This design was run with a modified .lib file in place of the original IHP SG13G2 PDK's. Gate delays, capacitances and power were changed (see the excerpt below), so these are not the results of the original IHP SG13G2. The PDK's .lef, .gds and wire RC files are unchanged.

## config.mk

```make
export PLATFORM = ihp-sg13g2
export DESIGN_NAME = width_conv_fifo
export DESIGN_NICKNAME = d
export VERILOG_FILES = /design/src/rtl/wcf_pkg.sv /design/src/rtl/wcf_ram.sv /design/src/rtl/width_conv_fifo.sv
export SDC_FILE = /design/constraint.sdc
export NUM_CORES = 1
export LEC_CHECK = 0
export ABC_AREA = 1
export BUFFER_PORTS_ARGS = -buffer_cell sg13g2_buf_4
export CORE_MARGIN = 24
export CORE_UTILIZATION = 52
export CTS_BUF_LIST = sg13g2_buf_4
export CTS_CLUSTER_DIAMETER = 120
export CTS_CLUSTER_SIZE = 7
export DETAILED_ROUTE_END_ITERATION = 16
export LIB_FILES = /design/modified/sg13g2_stdcell_typ_1p20V_25C.lib
export PLACE_DENSITY = 0.73
export SYNTH_ARGS = -nofsm -noshare
export SYNTH_HDL_FRONTEND = slang
export SYNTH_HIERARCHICAL = 1
export SYNTH_SLANG_ARGS = --single-unit
```

## constraint.sdc

```tcl
create_clock -name clk -period 3.25 [get_ports clk]
set_input_delay 0.325 -clock clk [delete_from_list [all_inputs] [get_ports clk]]
set_output_delay 0.325 -clock clk [all_outputs]
set_load 0.02 [all_outputs]
```

## src/rtl/wcf_pkg.sv

```systemverilog
// rtl/wcf_pkg.sv - shared helpers and types for the width-converting FIFO
// Contents: wcf_clog2, wcf_is_pow2, wcf_min, wcf_cfg_ok (configuration legality),
//           wcf_ptr_t (narrow-word pointer type) and wcf_ptr_adv (pointer step).
package wcf_pkg;

  // Largest supported RAM address width; pointers carry one extra wrap bit.
  localparam int WCF_MAX_AW = 15;

  typedef logic [WCF_MAX_AW:0] wcf_ptr_t;

  function automatic int wcf_clog2(input int v);
    int r;
    r = 0;
    for (int i = 0; i < 31; i++) begin
      if ((1 << i) < v) r = i + 1;
    end
    return r;
  endfunction

  function automatic bit wcf_is_pow2(input int v);
    return (v > 0) && ((1 << wcf_clog2(v)) == v);
  endfunction

  function automatic int wcf_min(input int a, input int b);
    return (a < b) ? a : b;
  endfunction

  // Both widths powers of two and each side's ratio fits in the RAM.
  function automatic bit wcf_cfg_ok(input int dwi, input int dwo, input int aw);
    int n;
    n = wcf_min(dwi, dwo);
    if (aw < 1 || aw > WCF_MAX_AW) return 1'b0;
    if (!wcf_is_pow2(dwi) || !wcf_is_pow2(dwo)) return 1'b0;
    return ((dwi / n) <= (1 << aw)) && ((dwo / n) <= (1 << aw));
  endfunction

  // Advance a pointer; callers truncate to AW+1 bits, giving the modulo wrap.
  function automatic wcf_ptr_t wcf_ptr_adv(input wcf_ptr_t p, input int step);
    return p + wcf_ptr_t'(step);
  endfunction

endpackage

```

## src/rtl/wcf_ram.sv

```systemverilog
// rtl/wcf_ram.sv - simple dual-port narrow-word RAM with multi-lane write and read
// Ports: clk_i; we_i/waddr_i/wdata_i write RI consecutive words starting at waddr_i
//        (wdata_i MSB slice to waddr_i); raddr_i/rdata_o read RO consecutive words
//        asynchronously (word at raddr_i lands in the rdata_o MSB slice). Not reset.
module wcf_ram
  import wcf_pkg::*;
#(
  parameter int N  = 8,
  parameter int AW = 4,
  parameter int RI = 1,
  parameter int RO = 2
) (
  input  logic            clk_i,
  input  logic            we_i,
  input  logic [AW-1:0]   waddr_i,
  input  logic [RI*N-1:0] wdata_i,
  input  logic [AW-1:0]   raddr_i,
  output logic [RO*N-1:0] rdata_o
);

  logic [N-1:0] mem_q [1<<AW];

  always_ff @(posedge clk_i) begin
    if (we_i) begin
      for (int i = 0; i < RI; i++) begin
        mem_q[waddr_i + AW'(i)] <= wdata_i[(RI-1-i)*N +: N];
      end
    end
  end

  always_comb begin
    rdata_o = '0;
    for (int j = 0; j < RO; j++) begin
      rdata_o[(RO-1-j)*N +: N] = mem_q[raddr_i + AW'(j)];
    end
  end

endmodule

```

## src/rtl/width_conv_fifo.sv

```systemverilog
// rtl/width_conv_fifo.sv - single-clock FIFO converting DWI-bit writes to DWO-bit reads
// Ports: clk, rst_n (sync, active-low), flush (sync clear);
//        s_valid/s_ready/s_data write side; m_valid/m_ready/m_data read side;
//        level (narrow words in RAM, output register excluded), full, empty;
//        almost_full/almost_empty only when WIDTH_CONV_FIFO_ALMOST_EN is defined.
// Data is big-endian: the first narrow word stored is the most significant.
module width_conv_fifo
  import wcf_pkg::*;
#(
  parameter int DWI       = 8,
  parameter int DWO       = 16,
  parameter int AW        = 4,
  parameter int AF_THRESH = 12,
  parameter int AE_THRESH = 2
) (
  input  logic           clk,
  input  logic           rst_n,
  input  logic           flush,
  input  logic           s_valid,
  output logic           s_ready,
  input  logic [DWI-1:0] s_data,
  output logic           m_valid,
  input  logic           m_ready,
  output logic [DWO-1:0] m_data,
`ifdef WIDTH_CONV_FIFO_ALMOST_EN
  output logic           almost_full,
  output logic           almost_empty,
`endif
  output logic [AW:0]    level,
  output logic           full,
  output logic           empty
);

  localparam int N     = wcf_min(DWI, DWO);
  localparam int RI    = DWI / N;
  localparam int RO    = DWO / N;
  localparam int DEPTH = 1 << AW;

  localparam logic [AW:0] DEPTH_W = (AW+1)'(DEPTH);
  localparam logic [AW:0] RI_W    = (AW+1)'(RI);
  localparam logic [AW:0] RO_W    = (AW+1)'(RO);

  if (!wcf_cfg_ok(DWI, DWO, AW) || AF_THRESH < 0 || AE_THRESH < 0) begin : g_cfg_err
    $error("width_conv_fifo: unsupported DWI/DWO/AW/threshold configuration");
  end

  logic [AW:0]    wr_ptr_q, wr_ptr_d;
  logic [AW:0]    rd_ptr_q, rd_ptr_d;
  logic           m_valid_q, m_valid_d;
  logic [DWO-1:0] m_data_q, m_data_d;
  logic [DWO-1:0] ram_rdata;
  logic           space_ok;
  logic           wr;
  logic           ld;

  // Pointers carry a wrap bit, so the difference is the fill count even at 2**AW.
  assign level    = wr_ptr_q - rd_ptr_q;
  assign space_ok = (DEPTH_W - level) >= RI_W;
  assign s_ready  = space_ok && rst_n && !flush;
  assign full     = !space_ok;
  assign empty    = (level == '0) && !m_valid_q;
  assign m_valid  = m_valid_q;
  assign m_data   = m_data_q;

  assign wr = s_valid && s_ready;
  // Refill the output register whenever it is empty or being consumed this edge.
  assign ld = rst_n && !flush && (level >= RO_W) && (!m_valid_q || m_ready);

  always_comb begin
    wr_ptr_d  = wr_ptr_q;
    rd_ptr_d  = rd_ptr_q;
    m_valid_d = m_valid_q;
    m_data_d  = m_data_q;
    if (wr) wr_ptr_d = (AW+1)'(wcf_ptr_adv(wcf_ptr_t'(wr_ptr_q), RI));
    if (ld) begin
      rd_ptr_d  = (AW+1)'(wcf_ptr_adv(wcf_ptr_t'(rd_ptr_q), RO));
      m_valid_d = 1'b1;
      m_data_d  = ram_rdata;
    end else if (m_ready) begin
      m_valid_d = 1'b0;
    end
    if (flush) begin
      wr_ptr_d  = '0;
      rd_ptr_d  = '0;
      m_valid_d = 1'b0;
    end
  end

  always_ff @(posedge clk) begin
    if (!rst_n) begin
      wr_ptr_q  <= '0;
      rd_ptr_q  <= '0;
      m_valid_q <= 1'b0;
      m_data_q  <= '0;
    end else begin
      wr_ptr_q  <= wr_ptr_d;
      rd_ptr_q  <= rd_ptr_d;
      m_valid_q <= m_valid_d;
      m_data_q  <= m_data_d;
    end
  end

`ifdef WIDTH_CONV_FIFO_ALMOST_EN
  logic [AW:0] level_d;
  logic        almost_full_q;
  logic        almost_empty_q;

  always_comb begin
    level_d = level + (wr ? RI_W : '0) - (ld ? RO_W : '0);
    if (flush) level_d = '0;
  end

  always_ff @(posedge clk) begin
    if (!rst_n) begin
      almost_full_q  <= 1'b0;
      almost_empty_q <= 1'b1;
    end else begin
      almost_full_q  <= int'(level_d) >= AF_THRESH;
      almost_empty_q <= int'(level_d) <= AE_THRESH;
    end
  end

  assign almost_full  = almost_full_q;
  assign almost_empty = almost_empty_q;
`endif

  wcf_ram #(
    .N  (N),
    .AW (AW),
    .RI (RI),
    .RO (RO)
  ) u_ram (
    .clk_i   (clk),
    .we_i    (wr),
    .waddr_i (wr_ptr_q[AW-1:0]),
    .wdata_i (s_data),
    .raddr_i (rd_ptr_q[AW-1:0]),
    .rdata_o (ram_rdata)
  );

endmodule

```

## ihp-sg13g2_excerpts/config.mk

```make
# Some lines of ihp-sg13g2/config.mk
# The design's config.mk overrides what is set with ?=.
export DONT_USE_CELLS += \
sg13g2_lgcp_1 \
sg13g2_sighold \
sg13g2_slgcp_1 \
sg13g2_dfrbp_2
export MIN_ROUTING_LAYER    ?= Metal2
export MAX_ROUTING_LAYER    ?= Metal5
```

## ihp-sg13g2_excerpts/tech.lef

```lef
# Some lines of ihp-sg13g2/lef/sg13g2_tech.lef
LAYER Metal2
  TYPE ROUTING ;
  DIRECTION VERTICAL ;
  PITCH 0.48 ;
  WIDTH 0.20 ;
END Metal2
LAYER Metal3
  TYPE ROUTING ;
  DIRECTION HORIZONTAL ;
  PITCH 0.42 ;
  WIDTH 0.20 ;
END Metal3
LAYER Metal4
  TYPE ROUTING ;
  DIRECTION VERTICAL ;
  PITCH 0.48 ;
  WIDTH 0.20 ;
END Metal4
LAYER Metal5
  TYPE ROUTING ;
  DIRECTION HORIZONTAL ;
  PITCH 0.42 ;
  WIDTH 0.20 ;
END Metal5
# Some lines of ihp-sg13g2/lef/sg13g2_stdcell.lef
SITE CoreSite
  CLASS CORE ;
  SIZE 0.48 BY 3.78 ;
END CoreSite
```

## ihp-sg13g2_excerpts/setRC.tcl

```tcl
# Some lines of ihp-sg13g2/setRC.tcl
# kohm/um and pF/um, for estimates until the routed wires are extracted.
set_layer_rc -layer Metal2 -resistance 2.53519E-03 -capacitance 1.69121E-04
set_layer_rc -layer Metal3 -resistance 1.54329E-03 -capacitance 1.82832E-04
set_layer_rc -layer Metal4 -resistance 6.31424E-04 -capacitance 1.66454E-04
set_layer_rc -layer Metal5 -resistance 6.84051E-04 -capacitance 8.57431E-05
set_wire_rc -signal -resistance 2.07259E-03 -capacitance 1.73072E-04
set_wire_rc -clock -resistance 2.48603E-03 -capacitance 1.44812E-04
```

## ihp-sg13g2_excerpts/modified/cells.lib

```liberty
/* modified .lib (not the original values) */
/* An excerpt, not the whole library; the values are the modified ones that the flow read. It holds,
   for a selection of cell families, the type with the most total area after synthesis (run 1). Some
   cells of the worst setup path after layout (run 1) are included. Some of that path's arcs have
   their delay table, with only the index points near the path's slews and loads. Of an arc's
   conditions, only those that set its delay on the path are kept. Further tables are examples, with
   their first few index points only. Other cells, attributes and tables are omitted. */
/* /design/modified/sg13g2_stdcell_typ_1p20V_25C.lib (modified) */
library (sg13g2_stdcell_typ_1p20V_25C) {
  delay_model : table_lookup;
  capacitive_load_unit (1,pf);
  leakage_power_unit : "1pW";
  time_unit : "1ns";
  voltage_unit : "1V";
  nom_voltage : 1.2;
  power_lut_template (POWER_7x7ds1) {
    variable_1 : input_transition_time;
    variable_2 : total_output_net_capacitance;
  }
  lu_table_template (TIMING_DELAY_7x7ds1) {
    variable_1 : input_net_transition;
    variable_2 : total_output_net_capacitance;
  }
  power_lut_template (passive_POWER_7x1ds1) {
    variable_1 : input_transition_time;
  }
  cell (sg13g2_a21oi_1) {
    area : 9.072;
    cell_leakage_power : 62.9624;
    pin (Y) {
      direction : "output";
      function : "!((A1*A2)+B1)";
      internal_power () {
        related_pin : "B1";
        rise_power (POWER_7x7ds1) {
          index_1 ("0.0186, 0.0966");
          index_2 ("0.001, 0.0234, 0.039");
          values ( \
            "0.00207249, 0.002486, 0.00244785", \
            "0.00201756, 0.00225601, 0.0023004" \
          );
        }
      }
    }
    pin (A1) {
      direction : "input";
      capacitance : 0.00304406;
      rise_capacitance : 0.00301578;
      fall_capacitance : 0.00307234;
    }
    pin (A2) {
      direction : "input";
      capacitance : 0.00307998;
      rise_capacitance : 0.00312678;
      fall_capacitance : 0.00303319;
    }
    pin (B1) {
      direction : "input";
      capacitance : 0.00290707;
      rise_capacitance : 0.00297829;
      fall_capacitance : 0.00283587;
    }
  }
  cell (sg13g2_a21oi_2) {
    area : 14.5152;
    pin (Y) {
      direction : "output";
      function : "!((A1*A2)+B1)";
      timing () {
        related_pin : "A1";
        timing_sense : negative_unate;
        timing_type : combinational;
        cell_rise (TIMING_DELAY_7x7ds1) {
          index_1 ("0.0186, 0.0966, 0.174");
          index_2 ("0.001, 0.0468");
          values ( \
            "0.0298824, 0.124964", \
            "0.0471085, 0.147625", \
            "0.0561677, 0.166615" \
          );
        }
      }
    }
    pin (A1) {
      direction : "input";
      capacitance : 0.00587117;
      rise_capacitance : 0.00581569;
      fall_capacitance : 0.00592664;
    }
    pin (A2) {
      direction : "input";
      capacitance : 0.00614108;
      rise_capacitance : 0.00623307;
      fall_capacitance : 0.00604909;
    }
    pin (B1) {
      direction : "input";
      capacitance : 0.00569651;
      rise_capacitance : 0.00583947;
      fall_capacitance : 0.00555355;
    }
  }
  cell (sg13g2_and2_1) {
    area : 9.072;
    pin (X) {
      direction : "output";
      function : "(A*B)";
      timing () {
        related_pin : "A";
        timing_sense : positive_unate;
        timing_type : combinational;
        cell_rise (TIMING_DELAY_7x7ds1) {
          index_1 ("0.0966, 0.174, 0.3294");
          index_2 ("0.001, 0.0234, 0.039");
          values ( \
            "0.0590923, 0.100947, 0.127123", \
            "0.0717666, 0.114117, 0.140429", \
            "0.0896796, 0.13378, 0.159945" \
          );
        }
      }
    }
    pin (A) {
      direction : "input";
      capacitance : 0.00261884;
      rise_capacitance : 0.0026207;
      fall_capacitance : 0.00261696;
    }
    pin (B) {
      direction : "input";
      capacitance : 0.0026122;
      rise_capacitance : 0.00266718;
      fall_capacitance : 0.00255722;
    }
  }
  cell (sg13g2_and3_1) {
    area : 12.7008;
    cell_leakage_power : 83.5973;
    pin (X) {
      direction : "output";
      function : "(A*B*C)";
    }
    pin (A) {
      direction : "input";
      capacitance : 0.00261179;
      rise_capacitance : 0.00260446;
      fall_capacitance : 0.00261911;
    }
    pin (B) {
      direction : "input";
      capacitance : 0.00258984;
      rise_capacitance : 0.00263323;
      fall_capacitance : 0.00254646;
    }
    pin (C) {
      direction : "input";
      capacitance : 0.00259815;
      rise_capacitance : 0.00265391;
      fall_capacitance : 0.0025424;
    }
  }
  cell (sg13g2_buf_1) {
    area : 7.2576;
    pin (X) {
      direction : "output";
      function : "A";
      timing () {
        related_pin : "A";
        timing_sense : positive_unate;
        timing_type : combinational;
        cell_rise (TIMING_DELAY_7x7ds1) {
          index_1 ("0.0186, 0.0966, 0.174");
          index_2 ("0.039, 0.0648");
          values ( \
            "0.158891, 0.230819", \
            "0.192875, 0.26469", \
            "0.214343, 0.286279" \
          );
        }
      }
    }
    pin (A) {
      direction : "input";
      capacitance : 0.00230866;
      rise_capacitance : 0.00233858;
      fall_capacitance : 0.00227873;
    }
  }
  cell (sg13g2_buf_8) {
    area : 23.5872;
    cell_leakage_power : 339.418;
    pin (X) {
      direction : "output";
      function : "A";
    }
    pin (A) {
      direction : "input";
      capacitance : 0.0087371;
      rise_capacitance : 0.00888303;
      fall_capacitance : 0.00859117;
    }
  }
  cell (sg13g2_dfrbpq_1) {
    area : 48.9888;
    cell_leakage_power : 336.941;
    pin (Q) {
      direction : "output";
      function : "IQ";
      timing () {
        related_pin : "CLK";
        timing_sense : non_unate;
        timing_type : rising_edge;
        cell_rise (TIMING_DELAY_7x7ds1) {
          index_1 ("0.0186, 0.0966, 0.174");
          index_2 ("0.001, 0.0234, 0.039");
          values ( \
            "0.118797, 0.168383, 0.201303", \
            "0.147351, 0.197374, 0.230382", \
            "0.16686, 0.21679, 0.24979" \
          );
        }
      }
    }
    pin (CLK) {
      direction : "input";
      capacitance : 0.00354519;
      rise_capacitance : 0.00380077;
      fall_capacitance : 0.00324701;
      internal_power () {
        rise_power (passive_POWER_7x1ds1) {
          index_1 ("0.0186, 0.0966, 0.174");
          values ( \
            "0.0106049, 0.0102341, 0.0102594" \
          );
        }
      }
    }
    pin (D) {
      direction : "input";
      capacitance : 0.00181711;
      rise_capacitance : 0.0018042;
      fall_capacitance : 0.00183004;
    }
    pin (RESET_B) {
      direction : "input";
      capacitance : 0.00651092;
      rise_capacitance : 0.00652364;
      fall_capacitance : 0.00650033;
    }
    ff (IQ,IQN) {
      clear : "RESET_B'";
      clocked_on : "CLK";
      next_state : "D";
    }
  }
  cell (sg13g2_inv_1) {
    area : 5.4432;
    cell_leakage_power : 30.8716;
    pin (Y) {
      direction : "output";
      function : "!(A)";
    }
    pin (A) {
      direction : "input";
      capacitance : 0.00301082;
      rise_capacitance : 0.00306516;
      fall_capacitance : 0.0029565;
    }
  }
  cell (sg13g2_inv_2) {
    area : 7.2576;
    pin (Y) {
      direction : "output";
      function : "!(A)";
      timing () {
        related_pin : "A";
        timing_sense : negative_unate;
        timing_type : combinational;
        cell_fall (TIMING_DELAY_7x7ds1) {
          index_1 ("0.0186, 0.0966, 0.174");
          index_2 ("0.001, 0.0468");
          values ( \
            "0.0129771, 0.0537502", \
            "0.0256636, 0.0879368", \
            "0.0322216, 0.113392" \
          );
        }
      }
    }
    pin (A) {
      direction : "input";
      capacitance : 0.00595862;
      rise_capacitance : 0.00606522;
      fall_capacitance : 0.00585202;
    }
  }
  cell (sg13g2_nand2_1) {
    area : 7.2576;
    cell_leakage_power : 44.6851;
    pin (Y) {
      direction : "output";
      function : "!(A*B)";
      timing () {
        related_pin : "A";
        timing_sense : negative_unate;
        timing_type : combinational;
        cell_fall (TIMING_DELAY_7x7ds1) {
          index_1 ("0.174, 0.3294, 0.6408");
          index_2 ("0.001, 0.0234, 0.039");
          values ( \
            "0.0697191, 0.21327, 0.286401", \
            "0.088334, 0.272584, 0.358378", \
            "0.114732, 0.360108, 0.469575" \
          );
        }
      }
    }
    pin (A) {
      direction : "input";
      capacitance : 0.00245304;
      rise_capacitance : 0.00248849;
      fall_capacitance : 0.00241759;
    }
    pin (B) {
      direction : "input";
      capacitance : 0.0025314;
      rise_capacitance : 0.00263163;
      fall_capacitance : 0.00243117;
    }
  }
  cell (sg13g2_nor2_1) {
    area : 7.2576;
    cell_leakage_power : 50.5833;
    pin (Y) {
      direction : "output";
      function : "!(A+B)";
      internal_power () {
        related_pin : "B";
        rise_power (POWER_7x7ds1) {
          index_1 ("0.0186, 0.0966, 0.174");
          index_2 ("0.001, 0.0234");
          values ( \
            "0.00240467, 0.00285444", \
            "0.00231487, 0.00258177", \
            "0.00248076, 0.00255796" \
          );
        }
      }
    }
    pin (A) {
      direction : "input";
      capacitance : 0.00389207;
      rise_capacitance : 0.00385559;
      fall_capacitance : 0.00392855;
    }
    pin (B) {
      direction : "input";
      capacitance : 0.0037364;
      rise_capacitance : 0.00383075;
      fall_capacitance : 0.00364204;
    }
  }
  cell (sg13g2_nor3_1) {
    area : 9.072;
    pin (Y) {
      direction : "output";
      function : "!(A+B+C)";
      timing () {
        related_pin : "C";
        timing_sense : negative_unate;
        timing_type : combinational;
        cell_rise (TIMING_DELAY_7x7ds1) {
          index_1 ("0.0186, 0.0966");
          index_2 ("0.001, 0.0234");
          values ( \
            "0.0368299, 0.171455", \
            "0.0535518, 0.191164" \
          );
        }
      }
    }
    pin (A) {
      direction : "input";
      capacitance : 0.00385405;
      rise_capacitance : 0.00380177;
      fall_capacitance : 0.00390633;
    }
    pin (B) {
      direction : "input";
      capacitance : 0.00386849;
      rise_capacitance : 0.00385619;
      fall_capacitance : 0.00388081;
    }
    pin (C) {
      direction : "input";
      capacitance : 0.00371041;
      rise_capacitance : 0.00380951;
      fall_capacitance : 0.00361132;
    }
  }
  cell (sg13g2_tiehi) {
    area : 7.2576;
    cell_leakage_power : 31.3557;
    pin (L_HI) {
      direction : "output";
      function : "1";
    }
  }
  cell (sg13g2_xnor2_1) {
    area : 14.5152;
    cell_leakage_power : 91.5405;
    pin (Y) {
      direction : "output";
      function : "!(A^B)";
      timing () {
        related_pin : "B";
        timing_sense : positive_unate;
        timing_type : combinational;
        when : "A";
        cell_fall (TIMING_DELAY_7x7ds1) {
          index_1 ("0.0186, 0.0966, 0.174");
          index_2 ("0.001, 0.0234, 0.039");
          values ( \
            "0.0546743, 0.124024, 0.172377", \
            "0.0790081, 0.150192, 0.198712", \
            "0.0948085, 0.166872, 0.215375" \
          );
        }
      }
    }
    pin (A) {
      direction : "input";
      capacitance : 0.00477852;
      rise_capacitance : 0.00480673;
      fall_capacitance : 0.00475031;
    }
    pin (B) {
      direction : "input";
      capacitance : 0.00432506;
      rise_capacitance : 0.00434317;
      fall_capacitance : 0.00430696;
    }
  }
}
```

The following results are with the modified .lib, not the original.
### Cells and area after synthesis (run 1), for the excerpt's cell types

Cells by type
* dfrbpq_1: number 154, total area 7544.3 µm²
* nor2_1: number 334, total area 2424.0 µm²
* a21oi_1: number 162, total area 1469.7 µm²
* inv_1: number 133, total area 723.9 µm²
* nor3_1: number 76, total area 689.5 µm²
* buf_8: number 24, total area 566.1 µm²
* nand2_1: number 61, total area 442.7 µm²
* a21oi_2: number 24, total area 348.4 µm²
* and3_1: number 14, total area 177.8 µm²
* xnor2_1: number 10, total area 145.2 µm²
* and2_1: number 14, total area 127.0 µm²
* buf_1: number 15, total area 108.9 µm²
* inv_2: number 6, total area 43.5 µm²
* tiehi: number 2, total area 14.5 µm²
* types not in the excerpt (17): number 198, total area 2491.8 µm²
* total: number 1227, total area 17317.2 µm²

### Cell delays on the worst setup path of the routed design (run 1)

Extracted parasitics: loads include the wires, and delays are computed at the effective capacitance, not at the whole load.

* path kind: reg2reg
* launch clock arrival: 0.3965 ns

Arcs
* dfrbpq_1: pins CLK->Q, transitions rise->rise, input wire delay 0.0000 ns, slew at the input 0.0418 ns, fanout 5, output load 0.0201 pF, cell delay 0.1697 ns, output arrival 0.5662 ns
* buf_1: pins A->X, transitions rise->rise, input wire delay 0.0001 ns, slew at the input 0.0677 ns, fanout 8, output load 0.0502 pF, cell delay 0.2109 ns, output arrival 0.7772 ns
* nand2_2: pins B->Y, transitions rise->fall, input wire delay 0.0006 ns, slew at the input 0.2090 ns, fanout 2, output load 0.0108 pF, cell delay 0.1104 ns, output arrival 0.8882 ns
* a21oi_2: pins A1->Y, transitions fall->rise, input wire delay 0.0001 ns, slew at the input 0.0670 ns, fanout 2, output load 0.0144 pF, cell delay 0.0693 ns, output arrival 0.9576 ns
* a21oi_2: pins A1->Y, transitions rise->fall, input wire delay 0.0002 ns, slew at the input 0.0594 ns, fanout 2, output load 0.0128 pF, cell delay 0.0543 ns, output arrival 1.0121 ns
* xnor2_1: pins B->Y, transitions fall->fall, input wire delay 0.0002 ns, slew at the input 0.0422 ns, fanout 5, output load 0.0252 pF, cell delay 0.1375 ns, output arrival 1.1498 ns
* a21oi_1: pins A1->Y, transitions fall->rise, input wire delay 0.0002 ns, slew at the input 0.1212 ns, fanout 3, output load 0.0145 pF, cell delay 0.1140 ns, output arrival 1.2639 ns
* and2_1: pins A->X, transitions rise->rise, input wire delay 0.0001 ns, slew at the input 0.1042 ns, fanout 1, output load 0.0093 pF, cell delay 0.0758 ns, output arrival 1.3399 ns
* inv_2: pins A->Y, transitions rise->fall, input wire delay 0.0001 ns, slew at the input 0.0307 ns, fanout 4, output load 0.0302 pF, cell delay 0.0429 ns, output arrival 1.3830 ns
* nor3_1: pins C->Y, transitions fall->rise, input wire delay 0.0003 ns, slew at the input 0.0399 ns, fanout 4, output load 0.0233 pF, cell delay 0.1756 ns, output arrival 1.5589 ns
* nand2_1: pins A->Y, transitions rise->fall, input wire delay 0.0007 ns, slew at the input 0.2129 ns, fanout 5, output load 0.0306 pF, cell delay 0.2628 ns, output arrival 1.8223 ns
* buf_1: pins A->X, transitions fall->fall, input wire delay 0.0002 ns, slew at the input 0.2179 ns, fanout 5, output load 0.0322 pF, cell delay 0.1916 ns, output arrival 2.0142 ns
* buf_1: pins A->X, transitions fall->fall, input wire delay 0.0008 ns, slew at the input 0.1070 ns, fanout 8, output load 0.0384 pF, cell delay 0.1784 ns, output arrival 2.1934 ns
* nor2_1: pins B->Y, transitions fall->rise, input wire delay 0.0007 ns, slew at the input 0.1245 ns, fanout 1, output load 0.0035 pF, cell delay 0.0536 ns, output arrival 2.2476 ns
* a21oi_1: pins B1->Y, transitions rise->fall, input wire delay 0.0000 ns, slew at the input 0.0441 ns, fanout 1, output load 0.0026 pF, cell delay 0.0236 ns, output arrival 2.2712 ns

* arrival time: 2.2713 ns
* required time: 3.5651 ns
* setup slack: 1.2939 ns

The following results are with the modified .lib, not the original.
==> results of run 1 <==
stage by stage:
step	setup slack (ps)	hold slack (ps)
after floorplan	1860	204
after global placement	1390	211
after detailed placement	1310	214
after CTS	1300	59.1
after global routing	1120	30.4
final	1290	72.3
where the power goes:
group / internal, W / switching (W) / total (W)
Clock: 0.000476 / 0.000562 / 0.00104
Combinational: 0.0000693 / 0.000172 / 0.000241
Sequential: 0.00235 / 0.0000167 / 0.00236
worst min path at each step:
stage                                      from                          end  slack, ps  depth (start not counted)
floorplan           u_ram/mem_q[1][5]$_DFFE_PP_  u_ram/mem_q[1][5]$_DFFE_PP_        200                          2
global placement    u_ram/mem_q[1][5]$_DFFE_PP_  u_ram/mem_q[1][5]$_DFFE_PP_        210                          2
detailed placement  u_ram/mem_q[2][5]$_DFFE_PP_  u_ram/mem_q[2][5]$_DFFE_PP_        210                          2
CTS                                       rst_n       m_data[0]$_SDFFE_PN0P_         60                          3
global route                              rst_n       m_data[0]$_SDFFE_PN0P_         30                          3
finish                                    rst_n       m_data[0]$_SDFFE_PN0P_         70                          3
synth_stat cells (all sizes together):
| cell | count | share of area [%] |
|---|---|---|
| a21o | 16 | 1.2 |
| a21oi | 186 | 10 |
| a22oi | 32 | 2.0 |
| and2 | 14 | 0.73 |
| and3 | 14 | 1.0 |
| buf | 93 | 8.1 |
| dfrbpq | 154 | 44 |
| inv | 143 | 4.7 |
| nand2 | 66 | 2.9 |
| nand2b | 2 | 0.14 |
| nand3 | 7 | 0.37 |
| nor2 | 349 | 15 |
| nor2b | 22 | 1.2 |
| nor3 | 114 | 7.6 |
| tiehi | 2 | 0.084 |
| tielo | 1 | 0.042 |
| xnor2 | 10 | 0.84 |
| xor2 | 2 | 0.17 |
flip-flops by register name, summed over array words and instances, names as in the netlist:
register,count
wr_ptr_q,5
rd_ptr_q,4
m_data,16
m_valid,1
u_ram/mem_q,128
per-layer routing:
layer   vias up  share of wire [%]  GRT usage [%]
Metal1     4336                  -              -
Metal2     3738                 49           22.5
Metal3      327                 45           14.5
Metal4        2                6.0          0.105
Metal5        -              0.022              0
worst reg2reg max path, delay by kind of cell (launching register included):
family	cells	stage delay [ps]
AND/OR/NAND/NOR	5	680
buffers and inverters	4	620
flip-flops	1	170
XOR/XNOR	1	140
AO/OA/AOI/OAI	4	250
area by class of cell:
cell class	instances	area (µm²)
Inverter	143	818
Multi-Input combinational cell	834	7530
Fill cell	1849	13400
Timing Repair Buffer	120	1140
Clock buffer	55	798
Tie cell	155	1120
Sequential cell	154	7540
cells by family after synthesis:
| kind of cell | after synthesis |
|---|---|
| buffers and inverters | 236 |
| xor gates and xnor gates | 12 |
| other | 3 |
| AOI/OAI and AO/OA | 234 |
| and+or+nand+nor | 588 |
| DFF | 154 |
==> reports/summary.md, run 1 <==
The run finished, with violations left. The final reports fail on fanout limit. In this run the power density over the cells is 192 mW/mm².

The total buffers and inverters traversed by the critical path was 4. The number of I/O port buffers is 37, and the maximum net fanout on the critical path is 8. TritonCTS built the clock tree.

The critical path starts at rd_ptr_q[2]$_SDFFE_PP0P_. In this run the critical register-to-register path is captured at u_ram/mem_q[8][5]$_DFFE_PP_. The I/O pin count came out at 38. The cell with the most instances on the worst path was buf_1.

The worst setup path is captured at a flip-flop. In this run the number of cells on the critical path is 14. The synthesis-to-layout area growth was 9.47%. Based on the critical path, the design can be clocked at up to 511 MHz.

For the max-slew violation total from the final report, the log shows 0. In the layout the commonest cells are nor2_1, a21oi_1, dfrbpq_1, tiehi, inv_1. The tools report the utilization of the core after routing as 58.5%.

Setup repair after global routing left no endpoint under its margin. Dividing the detail-routed wire length by the instance count gives 24.9 µm. The worst path in the final design needs a cycle of 1960 ps, including I/O delays and setup. Die span in x: 230 µm. Total overflow reported by the global router: 0. The largest vdd supply drop was 0.00279 V. The xor and xnor fraction of the mapped netlist area is 1.01%, and the flop-to-flop setup slack is 1290 ps.

The class of the worst hold path was in -> reg. After detailed routing, the number of vias per cell comes to 5.75. The region available for standard cell placement spans 0.0324 mm². The cell area that synthesis handed to floorplanning was 0.0173 mm². Detailed routing placed a total of 2170 µm of wire on Metal4.

The tools report the critical register-to-register path startpoint as rd_ptr_q[2]$_SDFFE_PP0P_. The wire length of the first global-routing pass was 56100 µm. In the final design database the tool counted 1470 nets. Summed over all nets, wire length on Metal3 after detailed routing comes to 16200 µm. The total wire length is 36400 µm, and the final setup violation count is 0. The clock network latency to the later pin of the worst-skew pair came out at 410 ps. The synthesized netlist devotes 13.7% of its cell area to compound gates. For this design, the sink count on the clock tree is 154.

Worst-margin pin slew: 846 ps. The post-layout instance area came out at 0.0190 mm². The dominant combinational cell family by area after synthesis was simple AND/OR/NAND/NOR gates. The diode insertion count for antenna repair is 0, and the worst endpoint data arrival time is 2270 ps.

In this run, synthesis produced a sequential element count of 154. Most common library cell in the layout ignoring fill and taps: nor2_1. The run gives 53 as the maximum number of pins on one net before global-route repair. The signal on the critical path passes through buf_1 > nand2_2 > a21oi_2 > a21oi_2 > xnor2_1 > a21oi_1 > and2_1 > inv_2 > nor3_1 > nand2_1 > buf_1 > buf_1 > nor2_1 > a21oi_1. The placed instances occupy a cell area of 0.0182 mm². The DRC violation count after routing is 0.

Placed instance count: 1406. Slowest stage cell on the critical path: nand2_1. Cell at the root of the clock tree: buf_4. The number of max-fanout violations in the final report is 1. The number of global-route vias before repair came out at 8142. The routability-driven placement congestion ratio is 0.492, and the number of antenna violations at the first check in global routing is 0. The run gives 8403 as the total via count after detailed routing. On the final layout, the worst clock skew is 12.7 ps. The stage delay of the slowest cell on the critical path is 260 ps. The detailed router finished its first iteration with 536 violations. The number of maximum-capacitance violations came out at 0. Summing internal, switching and leakage power gives 0.00364 W. Sequential cells were found to cover 43.6% of the synthesized design area. The logs give 1227 for the synthesized instance count and 1461 for the post-layout instance count excluding filler cells.

The worst reg2reg path depth was 14; the average cell area after synthesis was 14.1 µm². The clock-pin transition on the worst setup and hold timing paths works out to 40 ps. Once the floorplan was initialized, standard cells occupied 53.4% of the core. In this run the number of H-tree levels came out at 5.

The total setup buffers inserted after CTS is 0, and the mux cell area share after synthesis is 0%. The worst pin sits at a relative slew slack of 66.2%. The dominant delay contributor by cell family on the critical path was simple AND/OR/NAND/NOR gates.

Measured along the y axis, the die boundary spans 230 µm. Unique cell type count in the Yosys netlist: 31. The number of well taps is 0, and the detailed-placement wirelength estimate is 27200 µm.

After detailed routing, the wire length on Metal2 is 18000 µm. The number of nets still failing antenna checks after routing was 0. The Yosys step of the flow raised 4 warnings. The synthesized netlist devotes 28.8% of its cell area to simple gates.

STA classifies the critical path startpoint as a flip-flop. The tools report the number of endpoints with negative hold slack in the final report as 0. The critical path in this run is classified as reg -> reg.

The die covers 0.0531 mm². In the global route stage, overall resource usage came out at 9.06%. The clock passes through at most 3 buffers.

The number of gates resized after CTS was 0. Of the cells placed in the final design, the portion with a size suffix greater than 1 is 12.7%. The share of the clock period used by the worst path is 60.2%. At the worst endpoint, the required time is 3570 ps. In this run the worst setup path terminates at u_ram/mem_q[8][5]$_DFFE_PP_. The tools report the leakage power total as 505 nW. For the final routed database, the setup TNS stands at 0 ps.

For this design, the CTS-stage hold fixing added 0 buffers. The count of TritonRoute iterations in the first routing pass was 5. After floorplanning, the core was divided into 47 placement rows. The tools report the TritonCTS buffer count as 49.
Note: power is estimated with default switching activity, not from simulation.
==> run 2, diff against run 1 <==
PLACE_DENSITY = 0.75   (was 0.73)
clock period = 1.6 ns   (was 3.25 ns; I/O delays follow)
The following results are with the modified .lib, not the original.
==> run 2 against run 1 <==
  * The run still ends with fanout limit unresolved
  * Count of clock-buffer cells in the layout did not move
  * Critical path depth fell by 2
  * Worst hold slack improved by 150 ps
  * Cell count is 1.7% higher
  * Sequential share of layout area shrank 0.71 points
  * First-iteration DRC count fell by 1.9%
  * Largest cell class unchanged
==> reports/summary.md, run 2 (synthesis results as in run 1) <==
For the detailed-placement wirelength estimate, the log shows 27700 µm (was 27200 µm). The normalized max-slew margin is 65.3% (was 66.2%). The run gives 1495 (was 1470) as the number of nets at the end of the flow. The flow ran to the end, but the final reports show violations. The tools report the required time reported for the critical path endpoint as 1910 ps (was 3570 ps). Nature of the critical path endpoint: a flip-flop (unchanged). Top library cells by usage in the layout, fill and taps aside: nor2_1, a21oi_1, dfrbpq_1, tiehi, inv_1 (unchanged). The number of cells on the worst hold path works out to 2 (was 3). The clock-pin transition on the worst setup and hold timing paths is 40 ps (about the same).

The startpoint class of the critical path was a flip-flop (unchanged). The initial core utilization was 53.4% (unchanged); the number of flip-flops under the largest register name was 128 (unchanged). The hold path endpoint was u_ram/mem_q[2][5]$_DFFE_PP_ (was m_data[0]$_SDFFE_PN0P_). The total die area is 0.0531 mm² (unchanged).

The tools report the DRC violation count after routing as 0 (unchanged). Most common library cell in the layout ignoring fill and taps: nor2_1 (unchanged). The overall track demand over capacity in global routing was 9.26% (was 9.06%).

The number of global-route vias before repair came out at 8373 (was 8142). The cell at the root of the clock tree was buf_4 (unchanged). The minimum clock period after layout is 1450 ps (was 1960 ps), and the total setup buffers inserted after CTS is 0 (unchanged). The worst endpoint data arrival time came out at 1760 ps (was 2270 ps). The final setup violation count was 0 (unchanged); the total wire length was 37500 µm (was 36400 µm).

The count of TritonRoute iterations in the first routing pass was 5 (unchanged); the number of I/O port buffers was 37 (unchanged). TritonCTS built the clock tree. The die height came out at 230 µm (unchanged). The tools report the flop-to-flop setup slack as 150 ps (was 1290 ps). The share of the clock period used by the worst path was 90.5% (was 60.2%); the maximum net fanout on the critical path was 6 (was 8). The tools report the achievable clock frequency as 690 MHz (was 511 MHz).

The hold path startpoint was u_ram/mem_q[2][5]$_DFFE_PP_ (was rst_n). The number of DRC markers after the initial detailed-route iteration was 526 (was 536); the per-cell routed wire length was 25.3 µm (was 24.9 µm). The tools report the total via count after detailed routing as 8561 (was 8403). The total overflow reported by the global router was 0 (unchanged). The critical path class is reg -> reg (unchanged). The synthesis-to-layout area growth was 11.5% (was 9.47%); the largest vdd supply drop was 0.00711 V (was 0.00279 V). The post-layout total power was 0.00740 W (was 0.00364 W); the final sum of negative setup slack was 0 ps (unchanged). The tools report the number of H-tree branching levels as 5 (unchanged). The maximum number of pins on one net before global-route repair was 53 (unchanged); the clock sink total was 154 (unchanged). The wire length of the first global-routing pass was 57300 µm (was 56100 µm); the number of maximum-capacitance violations was 0 (unchanged). The routability-driven placement congestion ratio came out at 0.497 (was 0.492). The worst reg2reg path depth was 12 (was 14). The number of well taps is 0 (unchanged). The tools report the worst reg2reg path endpoint as u_ram/mem_q[10][2]$_DFFE_PP_ (was u_ram/mem_q[8][5]$_DFFE_PP_).

The register with the most flip-flops was u_ram/mem_q (unchanged). Number of max-fanout violations in the final report: 1 (unchanged). Violations in the final reports: fanout limit (unchanged). The total buffers and inverters traversed by the critical path came out at 2 (was 4).

Cell-by-cell listing of the critical path: nand2_2 > a21oi_2 > xnor2_1 > nor3_1 > a21oi_1 > and2_1 > inv_2 > nor3_2 > nand2_1 > buf_4 > nor2_1 > a21o_1 (was buf_1 > nand2_2 > a21oi_2 > a21oi_2 > xnor2_1 > a21oi_1 > and2_1 > inv_2 > nor3_1 > nand2_1 > buf_1 > buf_1 > nor2_1 > a21oi_1). The slowest stage cell on the critical path was nand2_1 (unchanged). The critical register-to-register path startpoint was rd_ptr_q[2]$_SDFFE_PP0P_ (unchanged). The worst-margin pin slew came out at 869 ps (was 846 ps). Clock network latency to the later pin of the worst-skew pair: 410 ps (about the same).

The stage delay of the slowest cell on the critical path is 250 ps (was 260 ps), and the I/O pin count is 38 (unchanged). The area of the placeable core was 0.0324 mm² (unchanged). The final-layout fill cell count was 1806 (was 1849).

The number of antenna violations at the first check in global routing was 0 (unchanged). The proportion of layout cells with a drive suffix above 1 is 13.8% (was 12.7%), and the number of nets still failing antenna checks after routing is 0 (unchanged). Class of the worst hold path: reg -> reg (was in -> reg). For the diode insertion count for antenna repair, the log shows 0 (unchanged). The dominant delay contributor by cell family on the critical path is simple AND/OR/NAND/NOR gates (unchanged). The utilization of the core after routing came out at 59.6% (was 58.5%). Maximum clock path buffer count: 3 (unchanged). The logs give 47 (unchanged) for the placement row count and 8.94 ps (was 12.7 ps) for the final clock skew. Number of endpoints with negative hold slack in the final report: 0 (unchanged). The die span in x is 230 µm (unchanged), and the routed via count divided by cell count is 5.76 (was 5.75). Setup repair after global routing left no endpoint under its margin.

The leakage power total is 499 nW (was 505 nW). The TritonCTS buffer count was 49 (unchanged). The power per cell area works out to 383 mW/mm² (was 192 mW/mm²). The max-slew violation total from the final report was 0 (unchanged).
==> run 2: repair_timing <==
item                                    CTS  global route
gates cloned                              0             0
hold buffers                             12             0
endpoints found under the setup margin    2            15
hold endpoints to repair                 58             0
resized for setup                         1             3
==> run 2: routing by layer <==
metal   routed length (µm)  track usage (%)  up-vias
Metal5                  55                0        -
Metal4                2550            0.444        4
Metal1                   -                -     4392
Metal2               17700             21.8     3824
Metal3               17200             15.4      341
==> run 2: how the worst max path moves through the flow <==
stage / startpoint / endpoint / cells after the start
3_5_place_dp: rd_ptr_q[1]$_SDFFE_PP0P_ / m_data[15]$_SDFFE_PN0P_ / 11
5_1_grt: wr_ptr_q[2]$_SDFFE_PP0P_ / u_ram/mem_q[9][5]$_DFFE_PP_ / 13
6_report: rd_ptr_q[2]$_SDFFE_PP0P_ / u_ram/mem_q[10][2]$_DFFE_PP_ / 12
4_1_cts: rd_ptr_q[1]$_SDFFE_PP0P_ / m_data[6]$_SDFFE_PN0P_ / 14
3_3_place_gp: rd_ptr_q[1]$_SDFFE_PP0P_ / m_data[15]$_SDFFE_PN0P_ / 11
2_1_floorplan: rd_ptr_q[1]$_SDFFE_PP0P_ / u_ram/mem_q[0][6]$_DFFE_PP_ / 12
==> run 2: cell type report <==
| class | count | area [µm²] | area share (%) |
|---|---|---|---|
| sequential | 154 | 7540 | 39.1 |
| multi-input combinational | 834 | 7540 | 39.1 |
| timing repair buffer | 145 | 1480 | 7.64 |
| tie | 155 | 1120 | 5.83 |
| inverter | 143 | 818 | 4.24 |
| clock buffer | 55 | 798 | 4.14 |
==> run 2: worst register-to-register path: stages (launching register included) <==
cell	delay (ps)
dfrbpq_1	180
nand2_2	80
a21oi_2	60
xnor2_1	130
nor3_1	60
a21oi_1	100
and2_1	80
inv_2	50
nor3_2	110
nand2_1	250
buf_4	170
nor2_1	40
a21o_1	50
==> run 2: per-stage QoR <==
stage	hold slack [ps]	worst slack [ps]	cells	cell area (µm²)
floorplan	204	213	1379	18400
global placement	211	37.1	1419	18300
detailed placement	215	-8.98	1419	18300
CTS	225	89.4	1486	19300
global route	233	5.53	1486	19300
finish	223	151	1486	19300
==> run 2: report_power, final <==
group          switching [W]  internal, W  total [W]
clock network        0.00114     0.000967    0.00210
logic               0.000343     0.000154   0.000497
registers          0.0000314      0.00477    0.00480
==> run 3, diff against run 2 <==
CORE_MARGIN = unset   (was 24)
The following results are with the modified .lib, not the original.
==> run 3 against run 2 <==
  * The flow still finishes with violations (fanout limit)
  * Utilization increased by 0.38 points
  * Power is 0.38% higher
  * Cell count up 0.40%
  * Worst setup slack got worse by 120 ps
  * Count of clock-buffer cells in the layout did not move
  * Sequential power is essentially flat
  * Worst hold slack better by 2.2 ps
  * Combinational power grew 2%
  * Clock skew increased by 1.5 ps
  * Design area increased by 0.38%
  * Critical path depth is 1 higher
  * Critical endpoint is now u_ram/mem_q[12][3]$_DFFE_PP_
  * Largest power group unchanged
==> reports/summary.md, run 3 (synthesis results as in run 1) <==
The leakage power total was 494 nW (was 499 nW). The maximum number of pins on one net before global-route repair came out at 53 (unchanged). Number of well taps: 0 (unchanged). The internal power of the cells is 0.00589 W (about the same).

The TritonCTS buffer count was 49 (unchanged); the total via count after detailed routing was 8696 (was 8561). The run gives 53.6% (was 53.4%) as the initial core utilization. The synthesis-to-layout area growth works out to 11.9% (was 11.5%). The most common library cell in the layout ignoring fill and taps is nor2_1 (unchanged). For the final setup violation count, the log shows 0 (unchanged).

The tools report the overall track demand over capacity in global routing as 10.7% (was 9.26%). Number of flip-flops under the largest register name: 128 (unchanged). The total setup buffers inserted after CTS was 0 (unchanged); the wire length of the first global-routing pass was 58400 µm (was 57300 µm). The logs give 1794 (was 1806) for the final-layout fill cell count and 8466 (was 8373) for the number of global-route vias before repair. The tools report the fraction of power consumed by sequential logic as 64.6% (was 64.8%). The clock network latency to the later pin of the worst-skew pair is 410 ps (about the same), and the clock-pin transition on the worst setup and hold timing paths is 50 ps (was 40 ps).

The achievable clock frequency is 638 MHz (was 690 MHz), and the number of I/O port buffers is 37 (unchanged). The die span in x was 217 µm (was 230 µm); the utilization of the core after routing was 60.0% (was 59.6%). The per-cell routed wire length is 25.3 µm (about the same), and the max-slew violation total from the final report is 0 (unchanged).

The I/O pin count is 38 (unchanged), and the DRC violation count after routing is 0 (unchanged). The register with the most flip-flops is u_ram/mem_q (unchanged). The worst hold-check slack was 225 ps (was 223 ps).

Reported net switching power: 0.00154 W (was 0.00151 W). The final clock skew came out at 10.4 ps (was 8.94 ps). The number of antenna violations at the first check in global routing was 0 (unchanged). Top library cells by usage in the layout, fill and taps aside: nor2_1, a21oi_1, dfrbpq_1, tiehi, inv_1 (unchanged). The normalized max-slew margin came out at 67.5% (was 65.3%). The tools report the total die area as 0.0473 mm² (was 0.0531 mm²).

The power per cell area came out at 383 mW/mm² (about the same). The run finished, with violations left. For the share of total power in the clock network, the log shows 28.6% (was 28.4%).

Number of nets at the end of the flow: 1501 (was 1495). The routed via count divided by cell count was 5.83 (was 5.76). The logs give 0 (unchanged) for the number of endpoints with negative hold slack in the final report and 47 (unchanged) for the placement row count. Number of max-fanout violations in the final report: 1 (unchanged). The worst endpoint data arrival time was 1890 ps (was 1760 ps); the maximum net fanout on the critical path was 7 (was 6). The largest vdd supply drop came out at 0.00463 V (was 0.00711 V). The routability-driven placement congestion ratio is 0.496 (was 0.497), and the worst-margin pin slew is 814 ps (was 869 ps).

Startpoint class of the critical path: a flip-flop (unchanged). TritonCTS built the clock tree. The total overflow reported by the global router was 0 (unchanged); the number of nets still failing antenna checks after routing was 0 (unchanged). Detailed-placement wirelength estimate: 28200 µm (was 27700 µm).

The tools report the post-detailed-placement cell area as 0.0184 mm² (was 0.0183 mm²). The switching part of the total was 20.7% (was 20.4%). Violations in the final reports: fanout limit (unchanged). The placed instance count came out at 1425 (was 1419). The minimum clock period after layout is 1570 ps (was 1450 ps). The die height was 217 µm (was 230 µm).

The tools report the final sum of negative setup slack as 0 ps (unchanged). The run gives 5 (unchanged) as the count of TritonRoute iterations in the first routing pass. For the number of maximum-capacitance violations, the log shows 0 (unchanged).

The proportion of layout cells with a drive suffix above 1 was 14.2% (was 13.8%). Setup repair after global routing could not meet its margin everywhere. The maximum clock path buffer count came out at 3 (unchanged). The post-layout instance count excluding filler cells was 1492 (was 1486).

The tools report the nature of the critical path endpoint as a flip-flop (unchanged). The logs give 485 (was 526) for the number of DRC markers after the initial detailed-route iteration and 5 (unchanged) for the number of H-tree branching levels. The run gives 0.0323 mm² (was 0.0324 mm²) as the area of the placeable core. The class of the worst hold path is reg -> reg (unchanged).

The diode insertion count for antenna repair is 0 (unchanged). For the post-layout instance area, the log shows 0.0194 mm² (was 0.0193 mm²). The part of the total power dissipated in combinational logic is 6.8% (was 6.7%). Cell at the root of the clock tree: buf_4 (unchanged). The share of the clock period used by the worst path is 97.9% (was 90.5%). The run gives 154 (unchanged) as the clock sink total.

The critical path class was reg -> reg (unchanged). The total wire length is 37800 µm (was 37500 µm), and the required time reported for the critical path endpoint is 1920 ps (was 1910 ps).
run 3: changes by cell type in the layout (fill, tap and decap cells not counted), sizes merged:
cell	before	now
buf	188	194
run 3: worst max-delay path: stages, from the launching register on:
cell and delay [ps]:
dfrbpq_1 200, inv_2 30, nand2_2 60, a21oi_2 70, xnor2_1 130, nor3_1 70, a21oi_1 100, and2_1 80
inv_2 40, nor3_1 150, nand2_1 280, buf_2 180, nor2_1 40, a21o_1 50
run 3: path summary, 6_finish.rpt:
check	from	endpoint	slack [ps]	depth (start not counted)
worst max-delay path	wr_ptr_q[1]$_SDFFE_PP0P_	u_ram/mem_q[12][3]$_DFFE_PP_	30	13
worst min register to register	u_ram/mem_q[2][3]$_DFFE_PP_	u_ram/mem_q[2][3]$_DFFE_PP_	230	2
worst min-delay path	u_ram/mem_q[2][3]$_DFFE_PP_	u_ram/mem_q[2][3]$_DFFE_PP_	230	2
worst max register to register	wr_ptr_q[1]$_SDFFE_PP0P_	u_ram/mem_q[12][3]$_DFFE_PP_	30	13
run 3: metrics by stage:
step	worst slack [ps]	total power [W]
5_1_grt	-51.5	0.00768
6_report	33.1	0.00743
3_5_place_dp	107	0.00531
2_1_floorplan	213	0.00521
4_1_cts	90.6	0.00739
3_3_place_gp	134	0.00531
run 3: cell type report:
class | instances | area (µm²) | share of cell area [%]
clock buffer | 55 | 798 | 4.12
inverter | 143 | 818 | 4.22
multi-input combinational | 834 | 7550 | 39.0
sequential | 154 | 7540 | 38.9
tie | 155 | 1120 | 5.81
timing repair buffer | 151 | 1540 | 7.97
run 3: what timing repair did:
item | in CTS | in global routing
hold buffers | 12 | 0
gates resized for setup | 0 | 6
endpoints found under the setup margin | 0 | 30
hold endpoints to repair | 54 | 0
run 3: metal layers:
metal | track usage, % | wire (µm) | vias to the layer above
Metal1 | - | - | 4407
Metal3 | 17.5 | 17400 | 363
Metal5 | 0.0219 | 110 | -
Metal2 | 26.0 | 17600 | 3912
Metal4 | 0.316 | 2650 | 14
run 3: power by group through the flow:
stage               sequential [W]  clock (W)  combinational, W
CTS                        0.00480    0.00212          0.000474
floorplan                  0.00485          0          0.000368
finish                     0.00480    0.00212          0.000507
global route               0.00480    0.00232          0.000561
detailed placement         0.00485          0          0.000457
global placement           0.00485          0          0.000456
